--- src/rtl/uart_pkg.sv ---
`default_nettype none
// ============================================================================
//  Module      : uart_pkg
//  Description : Shared types and helpers for the UART receive/transmit
//                engines: receiver FSM state encoding, parity mode codes and
//                the baud tick divider calculation.
//  Revision    : 1.0 - initial release
// ============================================================================
package uart_pkg;

    typedef enum logic [2:0] {
        IDLE   = 3'd0,
        START  = 3'd1,
        DATA   = 3'd2,
        PARITY = 3'd3,
        STOP   = 3'd4,
        HOLD   = 3'd5
    } rx_state_t;

    localparam int PAR_NONE = 0;
    localparam int PAR_EVEN = 1;
    localparam int PAR_ODD  = 2;

    // Clocks per oversample tick, truncated. Callers must keep the result >= 2.
    function automatic int tick_div(input int clk_freq, input int baud, input int oversample);
        return clk_freq / (baud * oversample);
    endfunction

endpackage
`default_nettype wire

--- src/rtl/uart_baud_tick.sv ---
`default_nettype none
// ============================================================================
//  Module      : uart_baud_tick
//  Description : Free-running oversample tick generator. Emits a one-clock
//                pulse every DIV clocks while enabled. Disabling or
//                restarting zeroes the phase so the next tick lands exactly
//                DIV clocks later.
//  Ports       : clk     - system clock
//                rst     - asynchronous active-low reset
//                en      - run enable; counter held at 0 when low
//                restart - synchronous phase restart
//                tick    - one-clock tick pulse
//  Revision    : 1.0 - initial release
// ============================================================================
module uart_baud_tick #(
    parameter int DIV = 10
) (
    input  logic clk,
    input  logic rst,
    input  logic en,
    input  logic restart,
    output logic tick
);

    localparam int c_cnt_w = (DIV > 2) ? $clog2(DIV) : 1;
    localparam logic [c_cnt_w-1:0] c_cnt_last = c_cnt_w'(DIV - 1);
    localparam logic [c_cnt_w-1:0] c_cnt_one  = c_cnt_w'(1);

    logic [c_cnt_w-1:0] r_cnt;

    always_ff @(posedge clk or negedge rst) begin
        if (!rst) begin
            r_cnt <= '0;
        end else if (!en || restart) begin
            r_cnt <= '0;
        end else if (r_cnt == c_cnt_last) begin
            r_cnt <= '0;
        end else begin
            r_cnt <= r_cnt + c_cnt_one;
        end
    end

    assign tick = en && !restart && (r_cnt == c_cnt_last);

endmodule
`default_nettype wire

--- src/rtl/uart_receiver_cfg.sv ---
`default_nettype none
// ============================================================================
//  Module      : uart_receiver_cfg
//  Description : Parametrised UART receive engine. 2-flop input synchroniser,
//                oversampled 3-point majority vote per bit, start-bit glitch
//                rejection, optional even/odd parity, 1 or 2 stop bits,
//                parity/framing/overrun flags and a valid/ready output.
//  Ports       : clk         - system clock
//                rst         - asynchronous active-low reset
//                rx_in       - serial line, idle high, asynchronous
//                data_out    - received payload (first wire bit = LSB)
//                data_valid  - data_out and error flags valid
//                data_ready  - consumer accepts the held word
//                parity_err  - parity mismatch on the held word
//                frame_err   - a stop bit voted low on the held word
//                overrun_err - sticky: a frame completed while a word was held
//                busy        - receiver not in IDLE
//  Revision    : 1.0 - initial release
// ============================================================================
module uart_receiver_cfg #(
    parameter int CLK_FREQ    = 50_000_000,
    parameter int BAUD        = 9600,
    parameter int OVERSAMPLE  = 16,
    parameter int DATA_BITS   = 8,
    parameter int PARITY_MODE = 0,
    parameter int STOP_BITS   = 1
) (
    input  logic                 clk,
    input  logic                 rst,
    input  logic                 rx_in,
    output logic [DATA_BITS-1:0] data_out,
    output logic                 data_valid,
    input  logic                 data_ready,
    output logic                 parity_err,
    output logic                 frame_err,
    output logic                 overrun_err,
    output logic                 busy
);

    import uart_pkg::*;

    localparam int c_div  = tick_div(CLK_FREQ, BAUD, OVERSAMPLE);
    localparam int c_os_w = $clog2(OVERSAMPLE);
    localparam int c_bi_w = 4;

    localparam logic [c_os_w-1:0] c_os_last = c_os_w'(OVERSAMPLE - 1);
    localparam logic [c_os_w-1:0] c_os_one  = c_os_w'(1);
    localparam logic [c_os_w-1:0] c_vote_a  = c_os_w'(OVERSAMPLE / 2 - 1);
    localparam logic [c_os_w-1:0] c_vote_b  = c_os_w'(OVERSAMPLE / 2);
    localparam logic [c_os_w-1:0] c_vote_c  = c_os_w'(OVERSAMPLE / 2 + 1);

    localparam logic [c_bi_w-1:0] c_bi_one    = c_bi_w'(1);
    localparam logic [c_bi_w-1:0] c_data_last = c_bi_w'(DATA_BITS - 1);
    localparam logic [c_bi_w-1:0] c_stop_last = c_bi_w'(STOP_BITS - 1);
    localparam logic              c_par_odd   = (PARITY_MODE == PAR_ODD);

    // ------------------------------------------------------------------
    // Input synchroniser and edge detection
    // ------------------------------------------------------------------
    logic [1:0] r_sync;
    logic       w_rx_s;
    logic       r_rx_prev;
    logic       r_armed;

    always_ff @(posedge clk or negedge rst) begin
        if (!rst) begin
            r_sync    <= 2'b11;
            r_rx_prev <= 1'b1;
        end else begin
            r_sync    <= {r_sync[0], rx_in};
            r_rx_prev <= w_rx_s;
        end
    end

    assign w_rx_s = r_sync[1];

    // ------------------------------------------------------------------
    // State and tick timing
    // ------------------------------------------------------------------
    rx_state_t r_state;
    rx_state_t w_next;

    logic              w_tick;
    logic              w_baud_en;
    logic              w_commit;
    logic              w_start;
    logic [c_os_w-1:0] r_os_cnt;
    logic [c_os_w-1:0] w_os_idx;
    logic              w_vote_pt;
    logic              w_bit_end;
    logic [1:0]        r_samp;
    logic              w_vote;
    logic [c_bi_w-1:0] r_bit_idx;

    logic [DATA_BITS-1:0] r_shift;
    logic                 r_par_acc;
    logic                 r_frame_acc;

    // A start is a falling edge, or a line already low on the first IDLE
    // clock after a cleanly stopped frame (back-to-back frames whose start
    // edge arrived after the early stop-bit commit).
    assign w_start = (r_state == IDLE) && !w_rx_s && (r_rx_prev || r_armed);

    uart_baud_tick #(
        .DIV(c_div)
    ) u_baud_tick (
        .clk    (clk),
        .rst    (rst),
        .en     (w_baud_en),
        .restart(w_start),
        .tick   (w_tick)
    );

    // The frame's start edge is tick position 0; the n-th tick after it is
    // position n mod OVERSAMPLE, so the vote ticks straddle the bit centre.
    assign w_os_idx  = (r_os_cnt == c_os_last) ? '0 : (r_os_cnt + c_os_one);
    assign w_vote_pt = w_tick && (w_os_idx == c_vote_c);
    assign w_bit_end = w_tick && (r_os_cnt == c_os_last);
    assign w_vote    = (r_samp[0] & r_samp[1]) | (r_samp[0] & w_rx_s) | (r_samp[1] & w_rx_s);

    // State register
    always_ff @(posedge clk or negedge rst) begin
        if (!rst) begin
            r_state <= IDLE;
        end else begin
            r_state <= w_next;
        end
    end

    // Next-state logic
    always_comb begin
        w_next = r_state;
        case (r_state)
            IDLE: begin
                if (w_start) w_next = START;
            end
            START: begin
                if (w_vote_pt && w_vote) w_next = IDLE;
                else if (w_bit_end)      w_next = DATA;
            end
            DATA: begin
                if (w_bit_end && (r_bit_idx == c_data_last))
                    w_next = (PARITY_MODE != PAR_NONE) ? PARITY : STOP;
            end
            PARITY: begin
                if (w_bit_end) w_next = STOP;
            end
            STOP: begin
                // Commit at the last stop bit's vote point, not its end.
                if (w_vote_pt && (r_bit_idx == c_stop_last)) w_next = HOLD;
            end
            HOLD:    w_next = IDLE;
            default: w_next = IDLE;
        endcase
    end

    // State-decoded outputs
    always_comb begin
        busy      = (r_state != IDLE);
        w_baud_en = (r_state != IDLE);
        w_commit  = (r_state == HOLD);
    end

    // ------------------------------------------------------------------
    // Datapath
    // ------------------------------------------------------------------
    always_ff @(posedge clk or negedge rst) begin
        if (!rst) begin
            r_os_cnt    <= '0;
            r_samp      <= 2'b11;
            r_bit_idx   <= '0;
            r_shift     <= '0;
            r_par_acc   <= 1'b0;
            r_frame_acc <= 1'b0;
            r_armed     <= 1'b0;
        end else begin
            if (r_state == IDLE)  r_os_cnt <= '0;
            else if (w_tick)      r_os_cnt <= w_os_idx;

            if (w_tick && (w_os_idx == c_vote_a)) r_samp[0] <= w_rx_s;
            if (w_tick && (w_os_idx == c_vote_b)) r_samp[1] <= w_rx_s;

            if (r_state != w_next) r_bit_idx <= '0;
            else if (w_bit_end)    r_bit_idx <= r_bit_idx + c_bi_one;

            if ((r_state == DATA) && w_vote_pt)
                r_shift <= {w_vote, r_shift[DATA_BITS-1:1]};

            if (w_start)
                r_par_acc <= 1'b0;
            else if ((r_state == PARITY) && w_vote_pt)
                r_par_acc <= w_vote ^ (^r_shift) ^ c_par_odd;

            if (w_start)
                r_frame_acc <= 1'b0;
            else if ((r_state == STOP) && w_vote_pt && !w_vote)
                r_frame_acc <= 1'b1;

            r_armed <= w_commit && !r_frame_acc;
        end
    end

    // ------------------------------------------------------------------
    // Output word, flags and handshake
    // ------------------------------------------------------------------
    always_ff @(posedge clk or negedge rst) begin
        if (!rst) begin
            data_out    <= '0;
            data_valid  <= 1'b0;
            parity_err  <= 1'b0;
            frame_err   <= 1'b0;
            overrun_err <= 1'b0;
        end else if (w_commit) begin
            if (data_valid && !data_ready) begin
                // Held word wins; the new word is dropped.
                overrun_err <= 1'b1;
            end else begin
                // Either nothing held or the held word retires this clock.
                data_out   <= r_shift;
                parity_err <= r_par_acc;
                frame_err  <= r_frame_acc;
                data_valid <= 1'b1;
                if (data_valid) overrun_err <= 1'b0;
            end
        end else if (data_valid && data_ready) begin
            data_valid  <= 1'b0;
            overrun_err <= 1'b0;
        end
    end

endmodule
`default_nettype wire

--- config.mk ---
export PLATFORM = ihp-sg13g2
export DESIGN_NAME = uart_receiver_cfg
export DESIGN_NICKNAME = d
export VERILOG_FILES = /design/src/rtl/uart_pkg.sv /design/src/rtl/uart_baud_tick.sv /design/src/rtl/uart_receiver_cfg.sv
export SDC_FILE = /design/constraint.sdc
export NUM_CORES = 1
export LEC_CHECK = 0
export BUFFER_PORTS_ARGS = -buffer_cell sg13g2_buf_2
export CORE_MARGIN = 25
export CORE_UTILIZATION = 40
export CTS_BUF_LIST = sg13g2_buf_8 sg13g2_buf_16
export CTS_CLUSTER_DIAMETER = 100
export DETAILED_ROUTE_END_ITERATION = 6
export PLACE_DENSITY = 0.68
export SKIP_CTS_REPAIR_TIMING = 1
export SLEW_MARGIN = 20
export SYNTH_ARGS = -nofsm -noshare
export SYNTH_HDL_FRONTEND = slang
export SYNTH_SLANG_ARGS = --single-unit
--- constraint.sdc ---
create_clock -name clk -period 1.9 [get_ports clk]
set_clock_uncertainty 0.05 [all_clocks]
set_input_delay 0 -clock clk [delete_from_list [all_inputs] [get_ports clk]]
set_output_delay 0 -clock clk [all_outputs]
set_load 0.02 [all_outputs]
==> results of run 1 <==
==> cell families (layout without fill, tap and decap cells) <==
kind of cell	after synthesis	count (layout)	share of synthesized area (%)
flops	48	48	57.5
compound gates	16	16	4.04
buf+inv	15	49	2.97
mux	20	20	8.87
simple gates	81	81	18.1
xor+xnor	24	24	8.52
==> cell usage in the layout, fill, tap and decap left out, drive strengths merged <==
cell type	n
dfrbpq	48
buf	37
nor2	20
mux2	20
nand2	15
xnor2	13
xor2	11
nand3	10
inv	9
nor4	7
nor3	7
and2	6
a21oi	6
o21ai	5
a21o	4
nand2b	4
nor2b	3
dlygate4sd3	3
and4	2
and3	2
nand4	2
or2	1
or3	1
a221oi	1
or4	1
==> worst max path at each step <==
stage | startpoint | slack, ns | end | cells after the start
after floorplan | u_baud_tick.r_cnt[2]$_DFF_PN0_ | 0.76 | r_samp[1]$_DFFE_PN1P_ | 6
after global placement | u_baud_tick.r_cnt[2]$_DFF_PN0_ | 0.55 | r_shift[5]$_DFFE_PN0P_ | 5
after detailed placement | u_baud_tick.r_cnt[2]$_DFF_PN0_ | 0.52 | r_shift[6]$_DFFE_PN0P_ | 5
after CTS | u_baud_tick.r_cnt[2]$_DFF_PN0_ | 0.50 | r_shift[6]$_DFFE_PN0P_ | 5
after global routing | u_baud_tick.r_cnt[2]$_DFF_PN0_ | 0.38 | r_shift[3]$_DFFE_PN0P_ | 5
final | u_baud_tick.r_cnt[2]$_DFF_PN0_ | 0.51 | r_shift[3]$_DFFE_PN0P_ | 5
==> power groups by stage <==
stage / clock network (W) / registers [W] / logic (W)
finish: 0.000582 / 0.00146 / 0.000119
floorplan: 0 / 0.00147 / 0.0000805
detailed placement: 0 / 0.00147 / 0.000116
global placement: 0 / 0.00147 / 0.000115
CTS: 0.000597 / 0.00146 / 0.000117
global route: 0.000631 / 0.00147 / 0.000140
==> state kept, by name (all words and copies together), names as in the netlist <==
register	count
r_armed	1
data_valid	1
r_rx_prev	1
r_samp	2
overrun_err	1
u_baud_tick.r_cnt	9
r_shift	8
r_par_acc	1
data_out	8
r_sync	2
parity_err	1
r_bit_idx	4
r_frame_acc	1
r_os_cnt	4
r_state	3
frame_err	1
==> through the flow <==
stage / power (W) / utilization (%) / setup WS [ns] / cells / instance area (um2)
after floorplan: 0.00155 / - / 0.762 / 204 / 4090
after global placement: 0.00159 / 43.1 / 0.548 / 226 / 4250
after detailed placement: 0.00159 / 43.1 / 0.516 / 226 / 4250
after CTS: 0.00217 / 45.3 / 0.502 / 235 / 4460
after global routing: 0.00224 / 45.8 / 0.379 / 238 / 4510
final: 0.00216 / 45.8 / 0.505 / 238 / 4510
==> final cells by class <==
cell class / instances / area share (%)
clock buffer: 9 / 4.70
multi-input combinational: 141 / 35.8
timing repair buffer: 31 / 6.23
sequential: 48 / 52.1
inverter: 9 / 1.13
==> per-layer routing <==
| layer | part of all wire (%) | global-route usage (%) | vias to the layer above |
|---|---|---|---|
| Metal1 | - | - | 800 |
| Metal2 | 54 | 9.13 | 617 |
| Metal3 | 45 | 5.71 | 8 |
| Metal4 | 0.58 | 0 | 0 |
| Metal5 | 0 | 0 | - |
==> flow_summary.toml, run 1 <==
[run_status]
status = "complete, no violations"

[routing]
wl_per_cell_um = 22.4
drt_iter0_drc = 55
vias = 1425
finalWirelength_um = 5340
drt-metal2-wl_um = 2910
wl_metal4_um = 31
via_per_inst = 5.99
first_pass_iters = 4
ant_nets = 0
route.metal3.wl_um = 2400
drc = 0

[synth]
syn_nets = 208
yosys-top-cells-count = "48 x dfrbpq_1, 20 x mux2_1, 20 x nor2_1, 14 x nand2_1, 13 x xnor2_1"
synth_area_per_cell_um2 = 20.0
yosys.area.top_type = "dfrbpq_1"
synth.top_cell.area_share_pct = 57.5
yosysMostFrequentCell = "dfrbpq_1"
synth-seq-cells = 48
yosys_warnings = 1
ys_seq_area_share_pct = 57.5
ys_types = 30
synth_area_leaders = "dfrbpq_1 57%, mux2_1 8.9%, xnor2_1 4.6%"
syn-cell-area_um2 = 4090
synth_cells = 204
synthFlopType = "dfrbpq_1"

[timing]
max_freq_mhz = 717
rsz0062_at_grt = "false"
final_hold_viol_count = 0
tns_ns = 0
drv_fanout = 0
setup_viol = 0
tightest_slew_ns = 0.304
min_period_ns = 1.39
max-slew-margin-rel_pct = 87.9
slew_viol_final = 0
period_share_pct = 73.4
hold_ws_ns = 0.142

[worst_setup_path]
cp-start-kind = "register"
cp-end-kind = "register"
crit_fanout = 8
slowest_stage = "nand3_1"
path_cells = "nor2b_1 > nand3_1 > or4_1 > buf_1 > mux2_1"
path_buf_inv = 1
cp.required_ns = 1.91
slowest_delay_ns = 0.28
r2r_end = "r_shift[3]$_DFFE_PN0P_"
reg2reg_depth = 5
worst_r2r_startpoint = "u_baud_tick.r_cnt[2]$_DFF_PN0_"
cp_data_arrival_time_ns = 1.40
setup.worst_path.class = "register to register"
regToRegSetupSlack_ns = 0.51
critPathTopFamily = "simple AND/OR/NAND/NOR gates"

[cells_and_area]
nets = 244
seqCellArea_um2 = 2350
nFillCells = 572
areaGrowthSynthToFinish_pct = 10.3
drive_gt1_share_pct = 12.6
n_antenna_cell = 0
multi_input_area_um2 = 1620

[clock_network]
clock-sinks = 48
h-tree-depth = 3
cts_buffers = 9
cts_tree = "done"
cts-root-buf = "buf_8"
clk_latency_ns = 0.18
clock_path_buffers = 2
path_clk_slew_ns = 0.03

[pwr]
clkPwrFrac_pct = 26.9
ir_worst_vdd_uv = 3470
powerDensity_nw_per_um2 = 479
power_frac_seq_pct = 67.6
p_leak_nw = 357
internal_power_w = 0.00183
p_switching_w = 0.000336
power_switching_share_pct = 15.5
comb_power_share_pct = 5.5

[die]
ios = 17
die_height_um = 151
nWellTaps = 0
num_rows = 26
fp.dieW_um = 151
coreArea_um2 = 9860
die_area_um2 = 22800
start_util_pct = 41.5

[placed_design]
place_congestion = 0.453
hpwlAfterDp_um = 3950
io_buffers = 16

[hold_path]
whs_endpoint = "r_sync[1]$_DFF_PN1_"
hp-start = "r_sync[0]$_DFF_PN1_"
hold_class = "register to register"
min_path_cells = 0

[grt]
track_usage_pct = 3.61
antenna_found_initial = 0
grt_start_max_net_pins = 9
grt_pass1_wl_um = 8860
overflow = 0
grt_pass1_vias = 1517

[job]
maxCapViolCount = 0
No activity file was read; power rests on OpenSTA's default activity.
==> run 2, diff against run 1 <==
ABC_AREA = 1   (was unset)
PLACE_DENSITY = 0.69   (was 0.68)
clock period = 1.3 ns   (was 1.9 ns; I/O delays follow)
==> run 2 against run 1 <==
Effect of this change:
- the run now ends with setup timing unresolved
- worst setup slack got worse by 0.57 ns
- critical path type unchanged
- die area shrank 1.1%
- global-route usage up 0.45 points
- sequential share of layout area is 4.2 points lower
- combinational power decreased by 18%
- largest cell class unchanged
- utilization is 4.4 points higher
==> flow_summary.toml, run 2 <==
[worst_setup_path]
critPathTopFamily = "simple AND/OR/NAND/NOR gates"
regToRegSetupSlack_ns = -0.07
cp-start-kind = "register"
path_buf_inv = 2
setup.worst_path.class = "register to register"
cp-end-kind = "register"
r2r_end = "r_bit_idx[2]$_DFFE_PN0P_"
slowest_stage = "dfrbpq_2"
crit_fanout = 4
slowest_delay_ns = 0.19
path_cells = "buf_2 > nand2_2 > nor2_2 > nand3_1 > nor3_2 > nand3_1 > nand2_2 > nand3_1 > nand3_1 > buf_4 > nor3_2"
reg2reg_depth = 11
worst_r2r_startpoint = "u_baud_tick.r_cnt[6]$_DFF_PN0_"
cp_common_cell = "nand3_1"
cp_data_arrival_time_ns = 1.36
cp.required_ns = 1.30

[die]
fp.dieW_um = 150
die_area_um2 = 22600
die_height_um = 150
ios = 17
nWellTaps = 0
num_rows = 26
coreArea_um2 = 9810
start_util_pct = 41.0

[routing]
via_per_inst = 5.79
wl_per_cell_um = 21.5
ant_nets = 0
drt_iter0_drc = 102
finalWirelength_um = 6590
first_pass_iters = 4
drc = 0
vias = 1779

[cells_and_area]
final_cell_area_um2 = 4920
nFillCells = 574
nets = 313
n_antenna_cell = 0
mostFrequentLayoutCells = "45 x dfrbpq_1, 38 x buf_1, 24 x inv_1, 24 x buf_2, 20 x nand2_1"
drive_gt1_share_pct = 23.8
largest_register_ffs = 9
layout_commonest_cell = "dfrbpq_1"
multi_input_area_um2 = 1610
final_cell_count_no_fill = 307
largest_register = "u_baud_tick.r_cnt"
seqCellArea_um2 = 2360
largest_registers = "u_baud_tick.r_cnt x9, data_out x8, r_shift x8"
areaGrowthSynthToFinish_pct = 22.4

[timing]
setup_slack_ns = -0.0652
hold_ws_ns = 0.0217
final_hold_viol_count = 0
tightest_slew_ns = 0.255
max-slew-margin-rel_pct = 89.8
min_period_ns = 1.37
rsz0062_at_grt = "true"
drv_fanout = 0
period_share_pct = 105
max_freq_mhz = 733
slew_viol_final = 0
setup_viol = 4

[run_status]
failed_checks = "setup timing"
status = "finished, violations left"

[clock_network]
clock_path_buffers = 2
clk_latency_ns = 0.17
h-tree-depth = 3
cts-root-buf = "buf_8"
clock-sinks = 48
cts_tree = "done"
path_clk_slew_ns = 0.03
cts_buffers = 9

[pwr]
powerDensity_nw_per_um2 = 601
power.total_w = 0.00296
p_leak_nw = 328
ir_worst_vdd_uv = 7030

[grt]
track_usage_pct = 4.06
grt_pass1_vias = 1818
overflow = 0
grt_start_max_net_pins = 9
grt_pass1_wl_um = 10300
antenna_found_initial = 0

[job]
maxCapViolCount = 0

[synth]
synth_area_leaders = "dfrbpq_1 58%, nor3_1 5.2%, nand2_1 5.1%"
ys_types = 25
synth_cells = 234
yosys_warnings = 1
synthFlopType = "dfrbpq_1"
syn_nets = 238
yosysMostFrequentCell = "dfrbpq_1"
synth-seq-cells = 48
yosys.area.top_type = "dfrbpq_1"
syn-cell-area_um2 = 4020
synth.top_cell.area_share_pct = 58.5
yosys-top-cells-count = "48 x dfrbpq_1, 28 x inv_1, 28 x nand2_1, 25 x nor2_1, 23 x nor3_1"
synth_area_per_cell_um2 = 17.2
ys_seq_area_share_pct = 58.5

[placed_design]
place_congestion = 0.472
hpwlAfterDp_um = 4940
dpl.cell_count = 287
placed_area_um2 = 4450
io_buffers = 16

[hold_path]
hold_class = "primary input to async pin"
-- run 2: logic make-up after synthesis --
logic type | Yosys count | synth area share [%]
XOR/XNOR | 11 | 3.97
AO/OA/AOI/OAI | 25 | 5.82
buffers and inverters | 32 | 4.51
AND/OR/NAND/NOR | 108 | 22.7
flip-flops | 48 | 58.5
multiplexers | 10 | 4.51
-- run 2: report_power, final --
group          total [W]  switching (W)  internal, W
Sequential       0.00202     0.00000512      0.00201
Combinational  0.0000972      0.0000646    0.0000326
Clock           0.000843       0.000335     0.000508
-- run 2: cell type report --
cell class / instances / area share [%]
sequential: 48 / 47.9
multi-input combinational: 154 / 32.7
timing repair buffer: 68 / 11.9
clock buffer: 9 / 4.31
inverter: 28 / 3.24
-- run 2: how the worst max path moves through the flow --
stage | from | end | slack (ns) | cells past startpoint
3_5_place_dp | u_baud_tick.r_cnt[0]$_DFF_PN0_ | r_bit_idx[3]$_DFFE_PN0P_ | -0.08 | 9
3_3_place_gp | u_baud_tick.r_cnt[0]$_DFF_PN0_ | r_bit_idx[3]$_DFFE_PN0P_ | -0.007 | 9
4_1_cts | u_baud_tick.r_cnt[6]$_DFF_PN0_ | r_bit_idx[3]$_DFFE_PN0P_ | -0.09 | 10
5_1_grt | u_baud_tick.r_cnt[6]$_DFF_PN0_ | r_bit_idx[3]$_DFFE_PN0P_ | -0.16 | 11
6_report | u_baud_tick.r_cnt[6]$_DFF_PN0_ | r_bit_idx[2]$_DFFE_PN0P_ | -0.07 | 11
2_1_floorplan | u_baud_tick.r_cnt[6]$_DFF_PN0_ | r_bit_idx[0]$_DFFE_PN0P_ | 0.003 | 9
-- run 2: through the flow --
step / util [%] / TNS (ns) / setup slack, ns
2_1_floorplan: - / 0 / 0.00268
3_3_place_gp: 45.4 / -0.0235 / -0.00739
3_5_place_dp: 45.4 / -0.263 / -0.0781
4_1_cts: 47.5 / -0.320 / -0.0935
5_1_grt: 50.2 / -1.21 / -0.162
6_report: 50.2 / -0.244 / -0.0652
-- run 2: per-layer routing --
layer	wire length, um	vias up	track usage (%)	share of wire (%)
Metal1	-	966	-	-
Metal2	3700	786	10.1	56
Metal3	2810	25	6.54	43
Metal4	75	2	0	1.1
Metal5	6	-	0	0.091
